**config.mk**
```make
export PLATFORM = ihp-sg13g2
export DESIGN_NAME = ram_lsu_port_flat
export DESIGN_NICKNAME = d
export VERILOG_FILES = /design/src/rtl/ram_lsu_port_if.sv /design/src/rtl/ram_lsu_port.sv /design/src/flat_wrapper.sv
export SDC_FILE = /design/constraint.sdc
export NUM_CORES = 1
export LEC_CHECK = 0
export ABC_AREA = 1
export BUFFER_PORTS_ARGS = -buffer_cell sg13g2_buf_4
export CORE_MARGIN = 35
export CORE_UTILIZATION = 35
export CTS_CLUSTER_DIAMETER = 100
export DETAILED_ROUTE_END_ITERATION = 8
export PLACE_DENSITY = 0.74
export SYNTH_ARGS = -nofsm -noshare
export SYNTH_HDL_FRONTEND = slang
export SYNTH_SLANG_ARGS = --single-unit
```
**constraint.sdc**
```tcl
create_clock -name clk -period 1.7 [get_ports clk]
set_clock_uncertainty 0.1 [all_clocks]
set_input_delay 0.085 -clock clk [delete_from_list [all_inputs] [get_ports clk]]
set_output_delay 0.085 -clock clk [all_outputs]
set_load 0.05 [all_outputs]
```
**src/rtl/ram_lsu_port_if.sv**
```systemverilog
// Core-side request/response bus of ram_lsu_port.
// slave is the LSU's view, master is the core's view.
interface ram_lsu_port_if #(
  parameter int AddrWidth = 10
) ();
  logic                 req_valid_i;
  logic                 req_ready_o;
  logic                 req_we_i;
  logic [1:0]           req_size_i;
  logic                 req_unsigned_i;
  logic [AddrWidth+1:0] req_addr_i;
  logic [31:0]          req_wdata_i;
  logic                 rsp_valid_o;
  logic                 rsp_err_o;
  logic [31:0]          rsp_rdata_o;

  modport slave (
    input  req_valid_i, req_we_i, req_size_i, req_unsigned_i, req_addr_i, req_wdata_i,
    output req_ready_o, rsp_valid_o, rsp_err_o, rsp_rdata_o
  );

  modport master (
    output req_valid_i, req_we_i, req_size_i, req_unsigned_i, req_addr_i, req_wdata_i,
    input  req_ready_o, rsp_valid_o, rsp_err_o, rsp_rdata_o
  );
endinterface

```
**src/rtl/ram_lsu_port.sv**
```systemverilog
// Load/store front end driving one port of a byte-write RAM with 1-cycle read latency.
// Define LSU_MISALIGNED_SPLIT_EN to split word-crossing accesses; otherwise they are answered with an error.
module ram_lsu_port #(
  parameter int AddrWidth = 10,
  parameter int NumCol    = 4,
  parameter int ColWidth  = 8
) (
  input  logic                       clk,
  input  logic                       rst_n,
  ram_lsu_port_if.slave              lsu,
  output logic                       ram_ena_o,
  output logic [NumCol-1:0]          ram_we_o,
  output logic [AddrWidth-1:0]       ram_addr_o,
  output logic [NumCol*ColWidth-1:0] ram_din_o,
  input  logic [NumCol*ColWidth-1:0] ram_dout_i
);

`ifdef LSU_MISALIGNED_SPLIT_EN
  typedef enum logic [0:0] {ST_IDLE = 1'b0, ST_PART2 = 1'b1} state_t;
`else
  typedef enum logic [0:0] {ST_IDLE = 1'b0} state_t;
`endif

  function automatic logic [3:0] f_base_mask(input logic [1:0] size);
    case (size)
      2'b00:   f_base_mask = 4'b0001;
      2'b01:   f_base_mask = 4'b0011;
      2'b10:   f_base_mask = 4'b1111;
      default: f_base_mask = 4'b0000;
    endcase
  endfunction

  function automatic logic [2:0] f_nbytes(input logic [1:0] size);
    case (size)
      2'b00:   f_nbytes = 3'd1;
      2'b01:   f_nbytes = 3'd2;
      2'b10:   f_nbytes = 3'd4;
      default: f_nbytes = 3'd0;
    endcase
  endfunction

  function automatic logic [31:0] f_extend(input logic [31:0] sh, input logic [1:0] size,
                                           input logic uns);
    case (size)
      2'b00:   f_extend = uns ? {24'h000000, sh[7:0]}  : {{24{sh[7]}}, sh[7:0]};
      2'b01:   f_extend = uns ? {16'h0000, sh[15:0]}   : {{16{sh[15]}}, sh[15:0]};
      2'b10:   f_extend = sh;
      default: f_extend = 32'h0000_0000;
    endcase
  endfunction

  state_t               r_state;
  logic                 r_ready;
  logic                 r_rsp_valid;
  logic                 r_rsp_err;
  logic                 r_load;
  logic [1:0]           r_off;
  logic [1:0]           r_size;
  logic                 r_uns;

  logic [1:0]           w_off;
  logic [AddrWidth-1:0] w_word;
  logic [2:0]           w_nbytes;
  logic                 w_illegal;
  logic                 w_split;
  logic                 w_err;
  logic                 w_ready;
  logic                 w_acc;
  logic                 w_issue;
  logic [3:0]           w_mask_lo;
  logic [31:0]          w_din_lo;
  logic                 w_ena;
  logic [3:0]           w_we;
  logic [AddrWidth-1:0] w_addr;
  logic [31:0]          w_din;
  logic [31:0]          w_shift;
  logic [31:0]          w_rdata;

  assign w_off     = lsu.req_addr_i[1:0];
  assign w_word    = lsu.req_addr_i[AddrWidth+1:2];
  assign w_nbytes  = f_nbytes(lsu.req_size_i);
  assign w_illegal = (lsu.req_size_i == 2'b11);
  assign w_split   = !w_illegal && (({1'b0, w_off} + w_nbytes) > 3'd4);

`ifdef LSU_MISALIGNED_SPLIT_EN
  logic                 r_split;
  logic                 r_we;
  logic [AddrWidth-1:0] r_addr1;
  logic [3:0]           r_mask_hi;
  logic [31:0]          r_din_hi;
  logic [31:0]          r_hold;
  logic [7:0]           w_mask;
  logic [63:0]          w_wide;
  logic [63:0]          w_pair;

  // Lanes 7:4 of the wide mask/data belong to the following word.
  assign w_mask    = {4'b0000, f_base_mask(lsu.req_size_i)} << w_off;
  assign w_wide    = {32'h0000_0000, lsu.req_wdata_i} << {w_off, 3'b000};
  assign w_mask_lo = w_mask[3:0];
  assign w_din_lo  = w_wide[31:0];
  assign w_err     = w_illegal;
`else
  assign w_mask_lo = f_base_mask(lsu.req_size_i) << w_off;
  assign w_din_lo  = lsu.req_wdata_i << {w_off, 3'b000};
  assign w_err     = w_illegal || w_split;
`endif

  assign w_ready = r_ready && rst_n;
  assign w_acc   = lsu.req_valid_i && w_ready;
  assign w_issue = w_acc && !w_err;

  // RAM port drive: part 0 in the accept cycle, part 1 from PART2.
  always_comb begin
    w_ena  = 1'b0;
    w_we   = 4'b0000;
    w_addr = w_word;
    w_din  = w_din_lo;
    if (!rst_n) begin
      w_ena = 1'b0;
      w_we  = 4'b0000;
`ifdef LSU_MISALIGNED_SPLIT_EN
    end else if (r_state == ST_PART2) begin
      w_ena  = 1'b1;
      w_we   = r_we ? r_mask_hi : 4'b0000;
      w_addr = r_addr1;
      w_din  = r_din_hi;
`endif
    end else if (w_issue) begin
      w_ena = 1'b1;
      w_we  = lsu.req_we_i ? w_mask_lo : 4'b0000;
    end else begin
      w_ena = 1'b0;
      w_we  = 4'b0000;
    end
  end

  assign ram_ena_o  = w_ena;
  assign ram_we_o   = w_we;
  assign ram_addr_o = w_addr;
  assign ram_din_o  = w_din;

  // Load alignment works on the live RAM output, which holds steady for the whole response cycle.
  always_comb begin
`ifdef LSU_MISALIGNED_SPLIT_EN
    w_pair  = r_split ? {ram_dout_i, r_hold} : {32'h0000_0000, ram_dout_i};
    w_shift = 32'(w_pair >> {r_off, 3'b000});
`else
    w_shift = ram_dout_i >> {r_off, 3'b000};
`endif
    if (r_rsp_valid && r_load) begin
      w_rdata = f_extend(w_shift, r_size, r_uns);
    end else begin
      w_rdata = 32'h0000_0000;
    end
  end

  assign lsu.req_ready_o = w_ready;
  assign lsu.rsp_valid_o = r_rsp_valid;
  assign lsu.rsp_err_o   = r_rsp_err;
  assign lsu.rsp_rdata_o = w_rdata;

  // Control FSM, request capture and registered response flags.
  always_ff @(posedge clk) begin
    if (!rst_n) begin
      r_state     <= ST_IDLE;
      r_ready     <= 1'b0;
      r_rsp_valid <= 1'b0;
      r_rsp_err   <= 1'b0;
      r_load      <= 1'b0;
      r_off       <= 2'b00;
      r_size      <= 2'b00;
      r_uns       <= 1'b0;
`ifdef LSU_MISALIGNED_SPLIT_EN
      r_split     <= 1'b0;
      r_we        <= 1'b0;
      r_addr1     <= '0;
      r_mask_hi   <= 4'b0000;
      r_din_hi    <= 32'h0000_0000;
      r_hold      <= 32'h0000_0000;
`endif
    end else begin
      r_rsp_valid <= 1'b0;
      r_rsp_err   <= 1'b0;
      case (r_state)
        ST_IDLE: begin
          if (w_acc) begin
            r_load <= !lsu.req_we_i && !w_err;
            r_off  <= w_off;
            r_size <= lsu.req_size_i;
            r_uns  <= lsu.req_unsigned_i;
`ifdef LSU_MISALIGNED_SPLIT_EN
            r_split   <= w_split;
            r_we      <= lsu.req_we_i;
            r_addr1   <= w_word + AddrWidth'(1);
            r_mask_hi <= w_mask[7:4];
            r_din_hi  <= w_wide[63:32];
            if (w_split) begin
              r_state <= ST_PART2;
              r_ready <= 1'b0;
            end else begin
              r_rsp_valid <= 1'b1;
              r_rsp_err   <= w_err;
              r_ready     <= 1'b1;
            end
`else
            r_rsp_valid <= 1'b1;
            r_rsp_err   <= w_err;
            r_ready     <= 1'b1;
`endif
          end else begin
            r_ready <= 1'b1;
          end
        end
`ifdef LSU_MISALIGNED_SPLIT_EN
        ST_PART2: begin
          r_hold      <= ram_dout_i;
          r_state     <= ST_IDLE;
          r_ready     <= 1'b1;
          r_rsp_valid <= 1'b1;
          r_rsp_err   <= 1'b0;
        end
`endif
        default: begin
          r_state <= ST_IDLE;
          r_ready <= 1'b0;
        end
      endcase
    end
  end

endmodule

```
**src/flat_wrapper.sv**
```systemverilog
// flat-port wrapper written by rule: the top's interface ports become plain ports
module ram_lsu_port_flat 
#(
  parameter int AddrWidth = 10,
  parameter int NumCol    = 4,
  parameter int ColWidth  = 8
)
  (clk, rst_n, ram_ena_o, ram_we_o, ram_addr_o, ram_din_o, ram_dout_i, lsu_req_valid_i, lsu_req_we_i, lsu_req_size_i, lsu_req_unsigned_i, lsu_req_addr_i, lsu_req_wdata_i, lsu_req_ready_o, lsu_rsp_valid_o, lsu_rsp_err_o, lsu_rsp_rdata_o);
  ram_lsu_port_if #(.AddrWidth(AddrWidth)) lsu_i ();
  input  logic clk;
  input  logic rst_n;
  output logic ram_ena_o;
  output logic [NumCol-1:0] ram_we_o;
  output logic [AddrWidth-1:0] ram_addr_o;
  output logic [NumCol*ColWidth-1:0] ram_din_o;
  input  logic [NumCol*ColWidth-1:0] ram_dout_i;
  input wire logic [$bits(lsu_i.req_valid_i)-1:0] lsu_req_valid_i;
  input wire logic [$bits(lsu_i.req_we_i)-1:0] lsu_req_we_i;
  input wire logic [$bits(lsu_i.req_size_i)-1:0] lsu_req_size_i;
  input wire logic [$bits(lsu_i.req_unsigned_i)-1:0] lsu_req_unsigned_i;
  input wire logic [$bits(lsu_i.req_addr_i)-1:0] lsu_req_addr_i;
  input wire logic [$bits(lsu_i.req_wdata_i)-1:0] lsu_req_wdata_i;
  output wire logic [$bits(lsu_i.req_ready_o)-1:0] lsu_req_ready_o;
  output wire logic [$bits(lsu_i.rsp_valid_o)-1:0] lsu_rsp_valid_o;
  output wire logic [$bits(lsu_i.rsp_err_o)-1:0] lsu_rsp_err_o;
  output wire logic [$bits(lsu_i.rsp_rdata_o)-1:0] lsu_rsp_rdata_o;
  assign lsu_i.req_valid_i = lsu_req_valid_i;
  assign lsu_i.req_we_i = lsu_req_we_i;
  assign lsu_i.req_size_i = lsu_req_size_i;
  assign lsu_i.req_unsigned_i = lsu_req_unsigned_i;
  assign lsu_i.req_addr_i = lsu_req_addr_i;
  assign lsu_i.req_wdata_i = lsu_req_wdata_i;
  assign lsu_req_ready_o = lsu_i.req_ready_o;
  assign lsu_rsp_valid_o = lsu_i.rsp_valid_o;
  assign lsu_rsp_err_o = lsu_i.rsp_err_o;
  assign lsu_rsp_rdata_o = lsu_i.rsp_rdata_o;
  ram_lsu_port #(.AddrWidth(AddrWidth), .NumCol(NumCol), .ColWidth(ColWidth)) u_core (.clk(clk), .rst_n(rst_n), .lsu(lsu_i), .ram_ena_o(ram_ena_o), .ram_we_o(ram_we_o), .ram_addr_o(ram_addr_o), .ram_din_o(ram_din_o), .ram_dout_i(ram_dout_i));
endmodule
```
==> metrics, run 1 <==
register area=441 µm²; area overhead of the layout relative to synthesis=60.8%; power density of the placed cells=166 nW/µm²; standard cell core area=9530 µm²; maximum count of clock buffers along a single path=2; first-pass GRT wire length=20800 µm; Die Ht=171 µm; Initial DRT Pass Iterations=4; layout cell share with drive strength beyond 1=30.5%; number of nets in the layout=621; standby leakage power=274 nW; CP Launch Type=flop; ports placed on the boundary=165; antenna-violating nets left=0; clock buffer count from CTS=3; vias in the first global route=2943; antenna violations before repair=0; master cell of the clock root buffer=buf_4; worst hold path stage count=2; nature of the critical path endpoint=output pin; Synthesis Warnings=1; area of the multi-input gates=2570 µm²; Layout Cells excl Fill=537; Filler cells=594; number of port buffers=144; clk sinks=9; number of unique standard cell types used by synthesis=25; gr ovfl total=0; Max Clock Freq=626 MHz; antenna diode count=0; Tap Cells=0; synthesized area per cell=9.51 µm²; setup_tns=0 ns; later-pin clock latency in the skew report=0.16 ns; detailed-placement wirelength estimate=13300 µm; max-slew violation total from the final report=0; Period Utilization, post-route=94.0%; RD Place Congestion=0.608; most frequent cells in the layout=148 x buf_4, 77 x nand2_1, 46 x o21ai_1; initial core utilization=37.4%; count of state elements after synthesis=9; type of the worst min-delay path=in -> reg; horizontal die dimension=171 µm; Power Total=0.953 mW; std cell rows=25; Arrival @ worst endpoint=1.41 ns; htree depth=1; category of the critical setup timing path=reg -> out; max-capacitance violation count=0; WL/cell=27.5 µm; synthesized netlist cell count=375; area of the mapped netlist=3570 µm²; sequential cell area fraction in the yosys report=12.4%; Cells after DPL=529; unrepaired setup endpoints after global routing=false; Data required, critical path=1.51 ns; clock tree from TritonCTS=done; most common library cell in the layout ignoring fill and taps=buf_4; maximum number of pins on one net before global-route repair=9; total DRC errors in the routed layout=0; number of vias per cell=5.32; Worst-path clk slew=0.04 ns; count of final setup violators=0; routed vias=2855; status=finished clean; final number of hold-violating endpoints=0; Worst slew margin=82.0%; cells on worst reg2reg path=6; drt initial violations=127; IR Drop Worst-Case VDD=0.00421 V; transition time of the tightest slew-check pin=0.451 ns; max-fanout violation count=0; Tmin final=1.60 ns; DRT Wirelength=14800 µm; GRT Resource Usage Total=6.47%; DIE AREA=29200 µm²; maximum fanout along the worst path=8
[cell families (layout without fill, tap and decap cells)]
kind of cell	Yosys count	after routing	synth area share (%)
xor+xnor	1	1	0.407
buf+inv	69	223	15.4
mux	2	2	1.02
compound gates	93	93	24.1
simple gates	200	200	46.6
other cells	1	9	0.203
flops	9	9	12.4
[report_power, final]
| part | switching [mW] | total (mW) | internal (mW) |
|---|---|---|---|
| logic | 0.300 | 0.535 | 0.234 |
| registers | 0.00625 | 0.303 | 0.296 |
| clock network | 0.0494 | 0.116 | 0.0665 |
| total | 0.356 | 0.953 | 0.597 |
[metal layers]
layer	track usage, %	wire, µm
Metal5	0	0
Metal2	13.0	6400
Metal3	12.8	8150
Metal4	0.0305	196
[flip-flops by register name (all words and copies together), names as in the netlist]
signal and cells:
u_core.r_off 2, u_core.lsu.rsp_err_o 1, u_core.r_load 1, u_core.lsu.rsp_valid_o 1
u_core.r_ready 1, u_core.r_size 2, u_core.r_uns 1
[final cells by class]
| type | count | share of cell area [%] |
|---|---|---|
| tie cells | 9 | 1.14 |
| flip-flops and latches | 9 | 7.69 |
| repair buffers | 188 | 42.5 |
| clock inverters | 1 | 0.0949 |
| inverters | 31 | 3.01 |
| multi-input cells | 296 | 44.8 |
| clock buffers | 3 | 0.759 |
[final timing paths]
check                               start                           endpoint  slack (ns)
min                       lsu_req_valid_i  u_core.lsu.rsp_valid_o$_SDFF_PN0_       0.007
min reg2reg        u_core.r_ready$_DFF_P_  u_core.lsu.rsp_valid_o$_SDFF_PN0_        0.22
max reg2reg        u_core.r_ready$_DFF_P_         u_core.r_load$_SDFFE_PN0P_        0.72
max          u_core.r_off[1]$_SDFFE_PN0P_                lsu_rsp_rdata_o[29]        0.10
[what timing repair did]
| item | 4_1_cts | 5_1_grt |
|---|---|---|
| setup endpoints to repair | 0 | 8 |
| setup buffers | 0 | 2 |
| hold buffers | 2 | 0 |
| resized for setup | 0 | 1 |
| hold endpoints to repair | 3 | 0 |
[synth_stat cells, drive strengths merged]
master / count / area [µm²]
nand2: 78 / 570
o21ai: 46 / 417
a21oi: 39 / 354
buf: 38 / 376
nor2: 37 / 272
nor2b: 33 / 336
inv: 31 / 172
nand3: 24 / 218
nand2b: 19 / 172
dfrbpq: 9 / 441
a22oi: 8 / 86.8
nor3: 7 / 70.8
mux2: 2 / 36.3
nand3b: 1 / 12.7
nand4: 1 / 10.9
tiehi: 1 / 7.26
xnor2: 1 / 14.5
[per-stage QoR]
step	hold WS (ns)	setup WS (ns)	instance area, µm²	util (%)
2_1_floorplan	0.0172	0.237	3630	-
3_3_place_gp	0.0702	0.319	5630	59.1
3_5_place_dp	0.0702	0.293	5630	59.1
4_1_cts	0.00565	0.0953	5710	60.0
5_1_grt	0.00121	0.00999	5740	60.2
6_report	0.00689	0.102	5740	60.2
[worst max-delay path, cell delays in order, from the launching register on]
cell	delay, ns
dfrbpq_1	0.27
inv_2	0.12
nand3_1	0.09
nand3_1	0.27
buf_1	0.21
nand2_1	0.06
nor2b_1	0.04
nor2b_2	0.05
buf_4	0.13
(Power assumes the default switching activity.)
==> run 2: changes to the inputs <==
==> constraint.sdc (replaced) <==
create_clock -name clk -period 1.7 [get_ports clk]
set_clock_uncertainty 0.1 [all_clocks]
set_input_delay 0.255 -clock clk [delete_from_list [all_inputs] [get_ports clk]]
set_output_delay 0.255 -clock clk [all_outputs]
set_load 0.05 [all_outputs]
==> run 2 against run 1 <==
Against the previous run:
- power is 0.26% higher
- final cell count is 0.74% higher
- die area stayed put
- largest cell class unchanged
==> metrics, run 2 (synthesized netlist as in run 1, its figures left out) <==
registers with the most flip-flops=u_core.r_off: 2 flops, u_core.r_size: 2 flops; maximum number of pins on one net before global-route repair=9; std cell rows=25; nature of the critical path endpoint=output pin; GRT Resource Usage Total=6.37%; standby leakage power=273 nW; number of port buffers=144; maximum count of clock buffers along a single path=2; ports placed on the boundary=165; antenna-violating nets left=0; count of final setup violators=0; max-slew violation total from the final report=0; horizontal die dimension=171 µm; category of the critical setup timing path=reg -> out; Tap Cells=0; DRT Wirelength=14800 µm; master cell of the clock root buffer=buf_4; Die Ht=171 µm; Cells after DPL=530; type of the worst min-delay path=in -> reg; CP cell instances=inv_2, buf_1, buf_2, nand2_1, a21oi_1, o21ai_1, a21oi_1, buf_4; vias in the first global route=2856; most frequent cells in the layout=149 x buf_4, 77 x nand2_1, 46 x o21ai_1; number of vias per cell=5.18; Worst slew margin=80.7%; detailed-placement wirelength estimate=13200 µm; CP Launch Type=flop; max-fanout violation count=0; area overhead of the layout relative to synthesis=61.9%; antenna diode count=0; Initial DRT Pass Iterations=4; layout cell share with drive strength beyond 1=32.5%; RD Place Congestion=0.616; drt initial violations=116; transition time of the tightest slew-check pin=0.485 ns; standard cell core area=9530 µm²; IR Drop Worst-Case VDD=0.00392 V; Slowest cell on crit path=dfrbpq_2; WL/cell=27.4 µm; Data required, critical path=1.34 ns; antenna violations before repair=0; DIE AREA=29200 µm²; max-capacitance violation count=0; htree depth=1; clock tree from TritonCTS=done; unrepaired setup endpoints after global routing=false; Period Utilization, post-route=94.2%; Max Clock Freq=625 MHz; power density of the placed cells=166 nW/µm²; later-pin clock latency in the skew report=0.17 ns; clk sinks=9; gr ovfl total=0; number of nets in the layout=625; final number of hold-violating endpoints=0; Tmin final=1.60 ns; routed vias=2803; setup_tns=0 ns; initial core utilization=37.4%; Worst-path clk slew=0.04 ns; Filler cells=597; stage delay of the slowest cell on the critical path=0.22 ns; most frequent CP cell=a21oi_1; first-pass GRT wire length=20400 µm; clock buffer count from CTS=3; most common library cell in the layout ignoring fill and taps=buf_4; utilization of the core after routing=60.6%; total DRC errors in the routed layout=0; status=finished clean; Layout Cells excl Fill=541; Arrival @ worst endpoint=1.25 ns; maximum fanout along the worst path=8
-- run 2: per-layer routing --
metal   wire [µm]  GRT usage, %  part of all wire (%)
Metal4        123        0.0305                  0.83
Metal2       6440          12.3                    43
Metal3       8260          13.0                    56
Metal5          0             0                     0
-- run 2: path summary, 6_finish.rpt --
kind	startpoint	endpoint	slack (ns)	depth (start not counted)
max	u_core.r_off[0]$_SDFFE_PN0P_	lsu_rsp_rdata_o[13]	0.1	8
min	rst_n	u_core.r_ready$_DFF_P_	0.10	1
max reg2reg	u_core.r_ready$_DFF_P_	u_core.r_size[1]$_SDFFE_PN0P_	0.69	5
min reg2reg	u_core.r_uns$_SDFFE_PN0P_	u_core.r_uns$_SDFFE_PN0P_	0.22	2
-- run 2: per-stage QoR --
step | area, µm² | hold slack, ns | total power [mW] | setup WS [ns]
floorplan | 3630 | 0.182 | 0.639 | 0.0667
global placement | 5640 | 0.201 | 0.826 | 0.166
detailed placement | 5640 | 0.204 | 0.831 | 0.127
CTS | 5700 | 0.100 | 0.953 | 0.00320
global route | 5770 | 0.0892 | 1.01 | 0.00185
finish | 5770 | 0.102 | 0.956 | 0.0994
-- run 2: cell type report --
class	count	area, µm²	share of cell area [%]
tie cells	9	65.3	1.13
multi-input cells	296	2570	44.5
flip-flops and latches	9	445	7.70
clock buffers	3	43.5	0.754
inverters	31	172	2.99
repair buffers	192	2470	42.8
clock inverters	1	5.44	0.0943
-- run 2: timing repair --
action / 4_1_cts / 5_1_grt
pin swaps: 0 / 2
cloned: 0 / 0
hold buffers: 0 / 0
endpoints found under the setup margin: 11 / 23
hold endpoints to repair: 0 / 0
gates resized for setup: 4 / 9
setup buffers: 0 / 7
-- run 2: power breakdown --
group          switching [mW]  total (mW)  internal [mW]
Clock                  0.0494       0.116         0.0664
Sequential            0.00670       0.304          0.297
Combinational           0.301       0.536          0.235
Total                   0.357       0.956          0.599
-- run 2: worst max-delay path, delay by kind of cell (launching register included) --
kind / cells / cell delay [ns]
compound gates: 3 / 0.23
flops: 1 / 0.22
simple gates: 1 / 0.08
buf+inv: 4 / 0.54
==> run 3: changes to the inputs <==
--- a/config.mk
+++ b/config.mk
@@ -11,6 +11,7 @@
 export CORE_UTILIZATION = 35
 export CTS_CLUSTER_DIAMETER = 100
 export DETAILED_ROUTE_END_ITERATION = 8
+export GPL_ROUTABILITY_DRIVEN = 0
 export PLACE_DENSITY = 0.74
 export SYNTH_ARGS = -nofsm -noshare
 export SYNTH_HDL_FRONTEND = slang
==> constraint.sdc (replaced) <==
create_clock -name clk -period 1.7 [get_ports clk]
set_clock_uncertainty 0.1 [all_clocks]
set_input_delay 0.34 -clock clk [delete_from_list [all_inputs] [get_ports clk]]
set_output_delay 0.34 -clock clk [all_outputs]
set_load 0.05 [all_outputs]
==> run 3 against run 2 <==
Against the previous run:
- register-to-register slack about the same
- clock-buffer cell count unchanged
- power up 1.7%
- non-clock buffer count up 6
- critical path depth up 2
- sequential share of layout area down 0.14 points
==> metrics, run 3 (synthesized netlist as in run 1, its figures left out) <==
status=finished clean; transition time of the tightest slew-check pin=0.364 ns; setup_tns=0 ns; Data required, critical path=1.26 ns; antenna diode count=0; total DRC errors in the routed layout=0; ports placed on the boundary=165; maximum fanout along the worst path=8; layout cell share with drive strength beyond 1=34.9%; unrepaired setup endpoints after global routing=true; max-fanout violation count=0; max-capacitance violation count=0; max-slew violation total from the final report=0; Worst slew margin=85.5%; Max Clock Freq=596 MHz; WL/cell=27.3 µm; nature of the critical path endpoint=output pin; standby leakage power=264 nW; maximum number of pins on one net before global-route repair=9; Period Utilization, post-route=98.7%; CP Launch Type=flop; standard cell core area=9530 µm²; number of nets in the layout=631; number of port buffers=144; IR Drop Worst-Case VDD=0.00268 V; registers with the most flip-flops=u_core.r_off: 2 flops, u_core.r_size: 2 flops; Worst-path clk slew=0.04 ns; initial core utilization=37.4%; later-pin clock latency in the skew report=0.16 ns; horizontal die dimension=171 µm; antenna violations before repair=0; DRT Wirelength=14900 µm; Detail Route Metal3 WL=8280 µm; most frequent cells in the layout=151 x buf_4, 77 x nand2_1, 46 x o21ai_1; DIE AREA=29200 µm²; drt initial violations=132; category of the critical setup timing path=reg -> out; GRT Resource Usage Total=6.48%; type of the worst min-delay path=in -> reg; htree depth=1; Tmin final=1.68 ns; power density of the placed cells=164 nW/µm²; most common library cell in the layout ignoring fill and taps=buf_4; clock tree from TritonCTS=done; Initial DRT Pass Iterations=4; maximum count of clock buffers along a single path=2; vias in the first global route=2895; master cell of the clock root buffer=buf_4; first-pass GRT wire length=20900 µm; clk sinks=9; final critical-path setup slack=0.0213 ns; count of final setup violators=0; clock buffer count from CTS=3; dpl cell area=5710 µm²; routed vias=2894; Arrival @ worst endpoint=1.24 ns; final number of hold-violating endpoints=0; area overhead of the layout relative to synthesis=66.2%; post-route cell area=5930 µm²; gr ovfl total=0; routed wire length on Metal4=137 µm; utilization of the core after routing=62.2%; worst setup slack after placement=0.0258 ns; Tap Cells=0; Die Ht=171 µm; Metal2 Routed Length=6490 µm; antenna-violating nets left=0; std cell rows=25; detailed-placement wirelength estimate=13300 µm; number of vias per cell=5.29
[run 3: worst paths after layout]
check | from | endpoint | slack [ns] | depth (start not counted)
hold reg to reg | u_core.r_uns$_SDFFE_PN0P_ | u_core.r_uns$_SDFFE_PN0P_ | 0.22 | 2
hold / removal | rst_n | u_core.r_ready$_DFF_P_ | 0.19 | 1
setup / recovery | u_core.r_off[0]$_SDFFE_PN0P_ | lsu_rsp_rdata_o[30] | 0.02 | 10
setup reg to reg | u_core.r_ready$_DFF_P_ | u_core.r_off[0]$_SDFFE_PN0P_ | 0.69 | 6
[run 3: layout make-up]
type                    instances  area [µm²]
fillers                       602        3600
clock inverters                 1        5.44
inverters                      31         172
tie cells                       9        65.3
clock buffers                   3        43.5
multi-input cells             296        2600
flip-flops and latches          9         448
repair buffers                198        2600
[run 3: power breakdown]
| part | total, mW | switching, mW | internal, mW |
|---|---|---|---|
| combinational | 0.553 | 0.305 | 0.248 |
| clock | 0.114 | 0.0478 | 0.0664 |
| sequential | 0.305 | 0.00663 | 0.298 |
| total | 0.972 | 0.359 | 0.612 |
[run 3: timing repair]
action | in CTS | in global routing
gates resized for setup | 5 | 18
setup buffers | 0 | 8
hold buffers | 0 | 0
endpoints found under the hold margin | 0 | 0
pin swaps | 1 | 4
setup endpoints to repair | 10 | 28
[run 3: per-layer routing]
| metal | GRT usage, % | part of all wire, % | up-vias |
|---|---|---|---|
| Metal5 | 0 | 0 | - |
| Metal4 | 0.0610 | 0.92 | 0 |
| Metal3 | 13.0 | 56 | 46 |
| Metal2 | 12.8 | 44 | 1307 |
| Metal1 | - | - | 1541 |
[run 3: through the flow]
stage               total power [mW]  instances  hold slack [ns]
finish                         0.972        547            0.188
global route                    1.02        547            0.186
CTS                            0.953        539            0.186
detailed placement             0.838        535            0.208
global placement               0.832        535            0.205
floorplan                      0.640        383            0.182
[run 3: critical path, stage by stage, from the launching register on]
cell,delay [ns]
dfrbpq_2,0.22
buf_2,0.10
nand2_1,0.04
nand3_1,0.10
nand3_1,0.07
buf_4,0.11
buf_2,0.11
nand2_1,0.08
nor2b_1,0.10
nor2b_2,0.05
buf_4,0.11
